==> src/rtl/sevenseg_scan_ctrl_pkg.sv <==
// Shared glyphs, FSM encodings and sizing helper for the 7-segment scan controller.
// The optional LEADING_ZERO_BLANK_EN macro is consumed by sevenseg_scan_ctrl.
package sevenseg_scan_ctrl_pkg;

  // Segment order a..g, index 0 = segment a; 1 = lit.
  typedef logic [0:6] glyph_t;

  localparam glyph_t GLYPH_0 = 7'b1111110;
  localparam glyph_t GLYPH_1 = 7'b0110000;
  localparam glyph_t GLYPH_2 = 7'b1101101;
  localparam glyph_t GLYPH_3 = 7'b1111001;
  localparam glyph_t GLYPH_4 = 7'b0110011;
  localparam glyph_t GLYPH_5 = 7'b1011011;
  localparam glyph_t GLYPH_6 = 7'b1011111;
  localparam glyph_t GLYPH_7 = 7'b1110000;
  localparam glyph_t GLYPH_8 = 7'b1111111;
  localparam glyph_t GLYPH_9 = 7'b1111011;
  localparam glyph_t GLYPH_A = 7'b1110111;
  localparam glyph_t GLYPH_B = 7'b0011111;
  localparam glyph_t GLYPH_C = 7'b1001110;
  localparam glyph_t GLYPH_D = 7'b0111101;
  localparam glyph_t GLYPH_E = 7'b1001111;
  localparam glyph_t GLYPH_F = 7'b1000111;
  localparam glyph_t SEG_OFF = 7'b0000000;

  localparam logic [1:0] ST_IDLE  = 2'd0;
  localparam logic [1:0] ST_BLANK = 2'd1;
  localparam logic [1:0] ST_DRIVE = 2'd2;

  // Bits needed to hold values 0..n-1, never less than one.
  function automatic int bits_for(input int n);
    return (n > 1) ? $clog2(n) : 1;
  endfunction

endpackage

==> src/rtl/sevenseg_scan_ctrl_if.sv <==
// Producer/display-side bundle of the scan controller: load/enable inputs and registered pin outputs.
interface sevenseg_scan_ctrl_if
  import sevenseg_scan_ctrl_pkg::*;
#(
  parameter int NUM_DIGITS = 4
) ();

  localparam int IDX_W = bits_for(NUM_DIGITS);

  logic                    enable;
  logic                    load;
  logic [4*NUM_DIGITS-1:0] value;
  logic [NUM_DIGITS-1:0]   dp_in;
  logic [0:7]              seg;
  logic [NUM_DIGITS-1:0]   an;
  logic [IDX_W-1:0]        digit_idx;
  logic                    frame_done;

  modport master (
    output enable, load, value, dp_in,
    input  seg, an, digit_idx, frame_done
  );

  modport slave (
    input  enable, load, value, dp_in,
    output seg, an, digit_idx, frame_done
  );

endinterface

==> src/rtl/hex_nibble_to_7seg.sv <==
// Combinational hex nibble to a..g segment decoder; b and d use lowercase glyphs.
module hex_nibble_to_7seg
  import sevenseg_scan_ctrl_pkg::*;
(
  input  logic [3:0] nibble,
  output glyph_t     glyph
);

  always_comb begin
    glyph = SEG_OFF;
    case (nibble)
      4'h0: glyph = GLYPH_0;
      4'h1: glyph = GLYPH_1;
      4'h2: glyph = GLYPH_2;
      4'h3: glyph = GLYPH_3;
      4'h4: glyph = GLYPH_4;
      4'h5: glyph = GLYPH_5;
      4'h6: glyph = GLYPH_6;
      4'h7: glyph = GLYPH_7;
      4'h8: glyph = GLYPH_8;
      4'h9: glyph = GLYPH_9;
      4'hA: glyph = GLYPH_A;
      4'hB: glyph = GLYPH_B;
      4'hC: glyph = GLYPH_C;
      4'hD: glyph = GLYPH_D;
      4'hE: glyph = GLYPH_E;
      4'hF: glyph = GLYPH_F;
    endcase
  end

endmodule

==> src/rtl/sevenseg_scan_ctrl.sv <==
// Multiplexed 7-segment scanner: BLANK gap then DRIVE per digit, registered seg/an, content swaps only at frame start.
// Optional LEADING_ZERO_BLANK_EN macro dims digits above the most significant nonzero nibble.
module sevenseg_scan_ctrl
  import sevenseg_scan_ctrl_pkg::*;
#(
  parameter int NUM_DIGITS    = 4,
  parameter int CLK_DIV       = 50000,
  parameter int BLANK_CYCLES  = 16,
  parameter int AN_ACTIVE_LOW = 1
) (
  input  logic                clk,
  input  logic                rst,
  sevenseg_scan_ctrl_if.slave bus
);

  localparam int IDX_W   = bits_for(NUM_DIGITS);
  localparam int CNT_MAX = (CLK_DIV > BLANK_CYCLES) ? CLK_DIV : BLANK_CYCLES;
  localparam int CNT_W   = bits_for(CNT_MAX);
  localparam int VAL_W   = 4 * NUM_DIGITS;

  localparam logic [NUM_DIGITS-1:0] AN_OFF =
    (AN_ACTIVE_LOW != 0) ? {NUM_DIGITS{1'b1}} : {NUM_DIGITS{1'b0}};

  logic [1:0]            state;
  logic [CNT_W-1:0]      cnt;
  logic [IDX_W-1:0]      idx;
  logic [VAL_W-1:0]      disp_val;
  logic [NUM_DIGITS-1:0] disp_dp;
  logic [VAL_W-1:0]      pend_val;
  logic [NUM_DIGITS-1:0] pend_dp;
  logic                  pending_valid;
  logic [0:7]            seg_r;
  logic [NUM_DIGITS-1:0] an_r;
  logic                  frame_done_r;

  logic                  blank_done;
  logic                  drive_done;
  logic                  last_digit;
  logic                  boundary;
  logic [3:0]            nibble;
  logic                  cur_dp;
  logic [NUM_DIGITS-1:0] onehot;
  logic                  digit_lit;
  glyph_t                glyph;
  glyph_t                shown_glyph;

  assign blank_done = (cnt == CNT_W'(BLANK_CYCLES - 1));
  assign drive_done = (cnt == CNT_W'(CLK_DIV - 1));
  assign last_digit = (idx == IDX_W'(NUM_DIGITS - 1));

  // Frame start: leaving IDLE, or wrapping from the last digit's DRIVE back to digit 0.
  assign boundary = bus.enable &&
                    ((state == ST_IDLE) ||
                     (state == ST_DRIVE && drive_done && last_digit));

  // Single shared decoder; the digit mux selects which nibble it sees.
  always_comb begin
    nibble = 4'h0;
    cur_dp = 1'b0;
    onehot = '0;
    for (int i = 0; i < NUM_DIGITS; i++) begin
      if (idx == IDX_W'(i)) begin
        nibble    = disp_val[4*i +: 4];
        cur_dp    = disp_dp[i];
        onehot[i] = 1'b1;
      end
    end
  end

`ifdef LEADING_ZERO_BLANK_EN
  logic [IDX_W-1:0] msd;

  always_comb begin
    msd = '0;
    for (int i = 0; i < NUM_DIGITS; i++) begin
      if (disp_val[4*i +: 4] != 4'h0) msd = IDX_W'(i);
    end
  end

  // msd floors at 0, so digit 0 is always lit.
  assign digit_lit = (idx <= msd);
`else
  assign digit_lit = 1'b1;
`endif

  hex_nibble_to_7seg u_dec (
    .nibble (nibble),
    .glyph  (glyph)
  );

  assign shown_glyph = digit_lit ? glyph : SEG_OFF;

  always_ff @(posedge clk or posedge rst) begin
    if (rst) begin
      state         <= ST_IDLE;
      cnt           <= '0;
      idx           <= '0;
      disp_val      <= '0;
      disp_dp       <= '0;
      pend_val      <= '0;
      pend_dp       <= '0;
      pending_valid <= 1'b0;
      seg_r         <= '0;
      an_r          <= AN_OFF;
      frame_done_r  <= 1'b0;
    end else begin
      frame_done_r <= 1'b0;

      if (bus.load) begin
        pend_val      <= bus.value;
        pend_dp       <= bus.dp_in;
        pending_valid <= 1'b1;
      end

      // A load coinciding with the boundary bypasses the pending register.
      if (boundary) begin
        if (bus.load) begin
          disp_val      <= bus.value;
          disp_dp       <= bus.dp_in;
          pending_valid <= 1'b0;
        end else if (pending_valid) begin
          disp_val      <= pend_val;
          disp_dp       <= pend_dp;
          pending_valid <= 1'b0;
        end
      end

      if (!bus.enable) begin
        state <= ST_IDLE;
        cnt   <= '0;
        idx   <= '0;
        seg_r <= '0;
        an_r  <= AN_OFF;
      end else begin
        case (state)
          ST_IDLE: begin
            state <= ST_BLANK;
            cnt   <= '0;
            idx   <= '0;
            seg_r <= '0;
            an_r  <= AN_OFF;
          end
          ST_BLANK: begin
            if (blank_done) begin
              state <= ST_DRIVE;
              cnt   <= '0;
              seg_r <= {shown_glyph, cur_dp};
              an_r  <= AN_OFF ^ onehot;
            end else begin
              cnt <= cnt + CNT_W'(1);
            end
          end
          ST_DRIVE: begin
            if (drive_done) begin
              state        <= ST_BLANK;
              cnt          <= '0;
              idx          <= last_digit ? '0 : idx + IDX_W'(1);
              seg_r        <= '0;
              an_r         <= AN_OFF;
              frame_done_r <= last_digit;
            end else begin
              cnt <= cnt + CNT_W'(1);
            end
          end
          default: begin
            state <= ST_IDLE;
            cnt   <= '0;
            idx   <= '0;
            seg_r <= '0;
            an_r  <= AN_OFF;
          end
        endcase
      end
    end
  end

  assign bus.seg        = seg_r;
  assign bus.an         = an_r;
  assign bus.digit_idx  = idx;
  assign bus.frame_done = frame_done_r;

endmodule
==> src/flat_wrapper.sv <==
// flat-port wrapper written by rule: the top's interface ports become plain ports
module sevenseg_scan_ctrl_flat import sevenseg_scan_ctrl_pkg::*;
#(
  parameter int NUM_DIGITS    = 4,
  parameter int CLK_DIV       = 50000,
  parameter int BLANK_CYCLES  = 16,
  parameter int AN_ACTIVE_LOW = 1
)
  (clk, rst, bus_enable, bus_load, bus_value, bus_dp_in, bus_seg, bus_an, bus_digit_idx, bus_frame_done);
  sevenseg_scan_ctrl_if #(.NUM_DIGITS(NUM_DIGITS)) bus_i ();
  input  logic clk;
  input  logic rst;
  input wire logic [$bits(bus_i.enable)-1:0] bus_enable;
  input wire logic [$bits(bus_i.load)-1:0] bus_load;
  input wire logic [$bits(bus_i.value)-1:0] bus_value;
  input wire logic [$bits(bus_i.dp_in)-1:0] bus_dp_in;
  output wire logic [$bits(bus_i.seg)-1:0] bus_seg;
  output wire logic [$bits(bus_i.an)-1:0] bus_an;
  output wire logic [$bits(bus_i.digit_idx)-1:0] bus_digit_idx;
  output wire logic [$bits(bus_i.frame_done)-1:0] bus_frame_done;
  assign bus_i.enable = bus_enable;
  assign bus_i.load = bus_load;
  assign bus_i.value = bus_value;
  assign bus_i.dp_in = bus_dp_in;
  assign bus_seg = bus_i.seg;
  assign bus_an = bus_i.an;
  assign bus_digit_idx = bus_i.digit_idx;
  assign bus_frame_done = bus_i.frame_done;
  sevenseg_scan_ctrl #(.NUM_DIGITS(NUM_DIGITS), .CLK_DIV(CLK_DIV), .BLANK_CYCLES(BLANK_CYCLES), .AN_ACTIVE_LOW(AN_ACTIVE_LOW)) u_core (.clk(clk), .rst(rst), .bus(bus_i));
endmodule
==> config.mk <==
export PLATFORM = ihp-sg13g2
export DESIGN_NAME = sevenseg_scan_ctrl_flat
export DESIGN_NICKNAME = d
export VERILOG_FILES = /design/src/rtl/sevenseg_scan_ctrl_pkg.sv /design/src/rtl/sevenseg_scan_ctrl_if.sv /design/src/rtl/hex_nibble_to_7seg.sv /design/src/rtl/sevenseg_scan_ctrl.sv /design/src/flat_wrapper.sv
export SDC_FILE = /design/constraint.sdc
export NUM_CORES = 1
export LEC_CHECK = 0
export BUFFER_PORTS_ARGS = -buffer_cell sg13g2_buf_2
export CORE_MARGIN = 24
export CORE_UTILIZATION = 50
export CTS_CLUSTER_SIZE = 7
export DETAILED_ROUTE_END_ITERATION = 6
export PLACE_DENSITY_LB_ADDON = 0.12
export SLEW_MARGIN = 25
export SYNTH_ARGS = -nofsm -noshare
export SYNTH_HDL_FRONTEND = slang
export SYNTH_SLANG_ARGS = --single-unit
==> constraint.sdc <==
create_clock -name clk -period 1.63 [get_ports clk]
set_input_delay 0.163 -clock clk [delete_from_list [all_inputs] [get_ports clk]]
set_output_delay 0.163 -clock clk [all_outputs]
set_load 0.005 [all_outputs]
==> flow_summary.json <==
{
  "area_growth_pct": 13.60,
  "setup_viol": 0,
  "yosys_warnings": 1,
  "crit_chain": "nor4_1 -> and3_2 -> nand4_1 -> a21o_2 -> buf_2 -> mux2_1",
  "port_buffers": 38,
  "worst_setup_path_start_kind": "flip-flop",
  "wl_metal4_um": 47,
  "routabilityCongestion": 0.4848,
  "final_hold_viol_count": 0,
  "clkTransAtPathRegs_ns": 0.03,
  "synthSimpleGateAreaFrac": 0.1167,
  "reg2reg_from": "u_core.cnt[4]$_DFF_PP0_",
  "synth_area_leaders": "dfrbpq_1 (59%), mux2_1 (12%), mux4_1 (3.1%), xor2_1 (2.8%), nor2_1 (2.6%)",
  "hold_class": "input port to flip-flop",
  "critPathMaxFanout": 8,
  "drive_above_1_share": 0.1738,
  "cts_tree": "done",
  "slowest_delay_ns": 0.26,
  "antenna_cells": 0,
  "grt_max_degree": 17,
  "metal2Wirelength_mm": 4.549,
  "syn_area_sq_um": 6124,
  "first_pass_iters": 4,
  "cp-end-kind": "flip-flop",
  "p_comb_frac": 0.102,
  "cts_buffer_depth": 2,
  "ant_nets": 0,
  "grt_pass1_wl_mm": 15.20,
  "drt_wl_total_mm": 9.266,
  "numCtsBuffers": 17,
  "via_count": 2170,
  "grt_antenna_before_repair": 0,
  "finClkSkew_ns": 0.002947,
  "synth_comb_area_leader": "multiplexers",
  "fp.dieW_um": 158.7,
  "io_pins": 39,
  "cts_resized": 0,
  "rr_worst_depth": 6,
  "drv_cap": 0,
  "clockRootBuffer": "buf_4",
  "drt-initial-drc-count": 119,
  "design.core.area_sq_um": 11680,
  "fp.dieH_um": 158.7,
  "gr-total-overflow": 0,
  "syn-instance-count": 275,
  "die_area_sq_um": 25170,
  "worstPathArrival_ns": 1.68,
  "cts_max_level": 4,
  "cts-hold-fix-buffers": 0,
  "layout_min_cycle_time_ns": 1.463,
  "synth_top_area_cell": "dfrbpq_1",
  "synth_nets": 299,
  "drv_fanout": 1,
  "swShare": 0.1662,
  "wl_metal3_mm": 4.669,
  "post-route-drc-count": 0,
  "clkPwrFrac": 0.274,
  "worstReg2RegEnd": "u_core.disp_val[12]$_DFFE_PP0P_",
  "synth_top_area_share": 0.5920,
  "hold_start": "bus_value[12]",
  "fin_crit_sh": 0.8977,
  "whs_path_depth": 2,
  "synthFlopType": "dfrbpq_1",
  "power_leakage_nw": 337.4,
  "postCtsSetupBuffers": 0,
  "reg2reg_slack_ns": 0.17,
  "fillerInstances": 601,
  "synth_xor_area_frac": 0.03793,
  "worstSetupPathType": "flip-flop to flip-flop",
  "fmaxAchievable_mhz": 683.4,
  "worstPathRequired_ns": 1.85,
  "rsz0062_at_grt": "no",
  "p_seq_frac": 0.624,
  "synth-seq-cells": 74,
  "synth-compound-area-share": 0.06400,
  "worstMarginPinSlew_ns": 0.3012,
  "muxShareOfSynthArea": 0.1556,
  "grtUsageTotal": 0.05314,
  "tap_cells": 0,
  "outcome": "finished with violations",
  "grt_pass1_vias": 2450,
  "numClockSinks": 74,
  "power-per-cell-area_nw_per_um2": 639.8,
  "wl_per_cell_um": 26.40,
  "slew_viol_final": 0,
  "vdd_drop_max_mv": 10.15,
  "final_util": 0.5953,
  "vias_per_cell": 6.182,
  "start_util": 0.5241,
  "fp-row-count": 28,
  "finalNetCount": 371,
  "postSynthAreaPerCell_sq_um": 22.27,
  "power.switching_mw": 0.7397,
  "fin_setup_tns_ns": 0,
  "relSlewSlack": 0.8799,
  "p_int_mw": 3.711,
  "violations": "max-fanout violations",
  "slowest_stage": "a21o_2",
  "insertion_delay_ns": 0.33,
  "dp_hpwl_mm": 7.065,
  "ys_seq_area_frac": 0.5920,
  "min_to": "u_core.pend_val[12]$_DFFE_PP0P_",
  "yosys.cell_types.count": 31
}
-- worst max path at each step --
stage | startpoint | end | cells past startpoint
floorplan | u_core.bus.digit_idx[1]$_DFFE_PP0P_ | u_core.bus.seg[0]$_DFFE_PP0P_ | 7
global placement | u_core.cnt[3]$_DFF_PP0_ | u_core.disp_val[2]$_DFFE_PP0P_ | 6
detailed placement | u_core.cnt[0]$_DFF_PP0_ | u_core.disp_val[1]$_DFFE_PP0P_ | 6
CTS | u_core.cnt[4]$_DFF_PP0_ | u_core.disp_val[0]$_DFFE_PP0P_ | 6
global route | u_core.cnt[4]$_DFF_PP0_ | u_core.disp_val[0]$_DFFE_PP0P_ | 6
finish | u_core.cnt[4]$_DFF_PP0_ | u_core.disp_val[12]$_DFFE_PP0P_ | 6
-- layout make-up --
cell class	instances	area (sq um)	area share
flip-flops and latches	74	3625	0.5211
repair buffers	67	558.8	0.08033
clock inverters	6	32.66	0.004695
multi-input cells	177	2292	0.3294
inverters	10	56.25	0.008086
clock buffers	17	391.9	0.05634
-- placed cells by master, fill, tap and decap left out --
cell type,netlist,routed
a21o_2,1,1
xnor2_1,4,4
buf_1,8,27
o21ai_1,10,10
inv_2,0,1
buf_8,2,16
nor2_1,22,22
nor3_1,4,4
nand2_1,12,12
a21oi_2,1,1
inv_1,10,15
or2_1,5,5
and4_1,3,3
mux4_1,5,5
or3_1,1,1
xor2_1,12,12
nand2b_1,3,3
nand4_1,3,3
and2_1,7,7
buf_4,2,1
a21o_1,11,11
buf_2,2,40
a21oi_1,5,5
and3_2,1,1
nand3_1,6,6
and3_1,3,3
nand3b_1,2,2
nor2b_1,6,6
a221oi_1,6,6
dfrbpq_1,74,74
mux2_1,42,42
nor4_1,2,2
-- sequential cells by signal (all words and copies together), names as in the netlist --
| register | flops |
|---|---|
| u_core.bus.an | 4 |
| u_core.bus.seg | 8 |
| u_core.pending_valid | 1 |
| u_core.disp_val | 16 |
| u_core.pend_val | 16 |
| u_core.disp_dp | 4 |
| u_core.state | 2 |
| u_core.bus.digit_idx | 2 |
| u_core.pend_dp | 4 |
| u_core.bus.frame_done | 1 |
| u_core.cnt | 16 |
-- power groups by stage --
| stage | clock network (mW) | registers [mW] | logic [mW] |
|---|---|---|---|
| finish | 1.22 | 2.78 | 0.452 |
| global route | 1.32 | 2.80 | 0.506 |
| CTS | 1.25 | 2.78 | 0.454 |
| detailed placement | 0 | 2.81 | 0.450 |
| global placement | 0 | 2.81 | 0.445 |
| floorplan | 0 | 2.78 | 0.372 |
-- cells in the mapped netlist, types with 3 or more instances --
cell type,number
nand3_1,6
mux2_1,42
xnor2_1,4
o21ai_1,10
a21o_1,11
nor2b_1,6
nand4_1,3
or2_1,5
nor2_1,22
buf_1,8
nand2b_1,3
xor2_1,12
and4_1,3
nor3_1,4
and3_1,3
nand2_1,12
mux4_1,5
a21oi_1,5
dfrbpq_1,74
a221oi_1,6
and2_1,7
inv_1,10
-- through the flow --
| step | cell area (sq um) | hold slack, ns | setup slack (ns) | power [mW] | cells |
|---|---|---|---|---|---|
| global placement | 6532 | 0.2854 | 0.1930 | 3.253 | 328 |
| finish | 6956 | 0.03628 | 0.1668 | 4.451 | 351 |
| CTS | 6956 | 0.02527 | 0.1602 | 4.488 | 351 |
| global route | 6956 | 0.01232 | 0.04617 | 4.625 | 351 |
| detailed placement | 6532 | 0.2864 | 0.1595 | 3.258 | 328 |
| floorplan | 6125 | 0.2695 | 0.4122 | 3.152 | 275 |
-- logic make-up after synthesis --
kind of cell | count (synthesis)
flip-flops | 74
AO/OA/AOI/OAI | 34
XOR/XNOR | 16
multiplexers | 47
buffers and inverters | 24
AND/OR/NAND/NOR | 80
-- critical path, delay by kind of cell, from the launching register on --
| kind | cells | cell delay [ns] |
|---|---|---|
| and+or+nand+nor | 3 | 0.56 |
| AOI/OAI and AO/OA | 1 | 0.26 |
| DFF | 1 | 0.21 |
| buffers and inverters | 1 | 0.17 |
| muxes | 1 | 0.15 |
-- layer usage --
| layer | part of all wire | global-route usage | vias to the layer above |
|---|---|---|---|
| Metal1 | - | - | 1182 |
| Metal2 | 0.49 | 0.1210 | 977 |
| Metal3 | 0.50 | 0.09411 | 11 |
| Metal4 | 0.0051 | 0 | 0 |
| Metal5 | 0 | 0 | - |
Note: power is estimated with default switching activity, not from simulation.
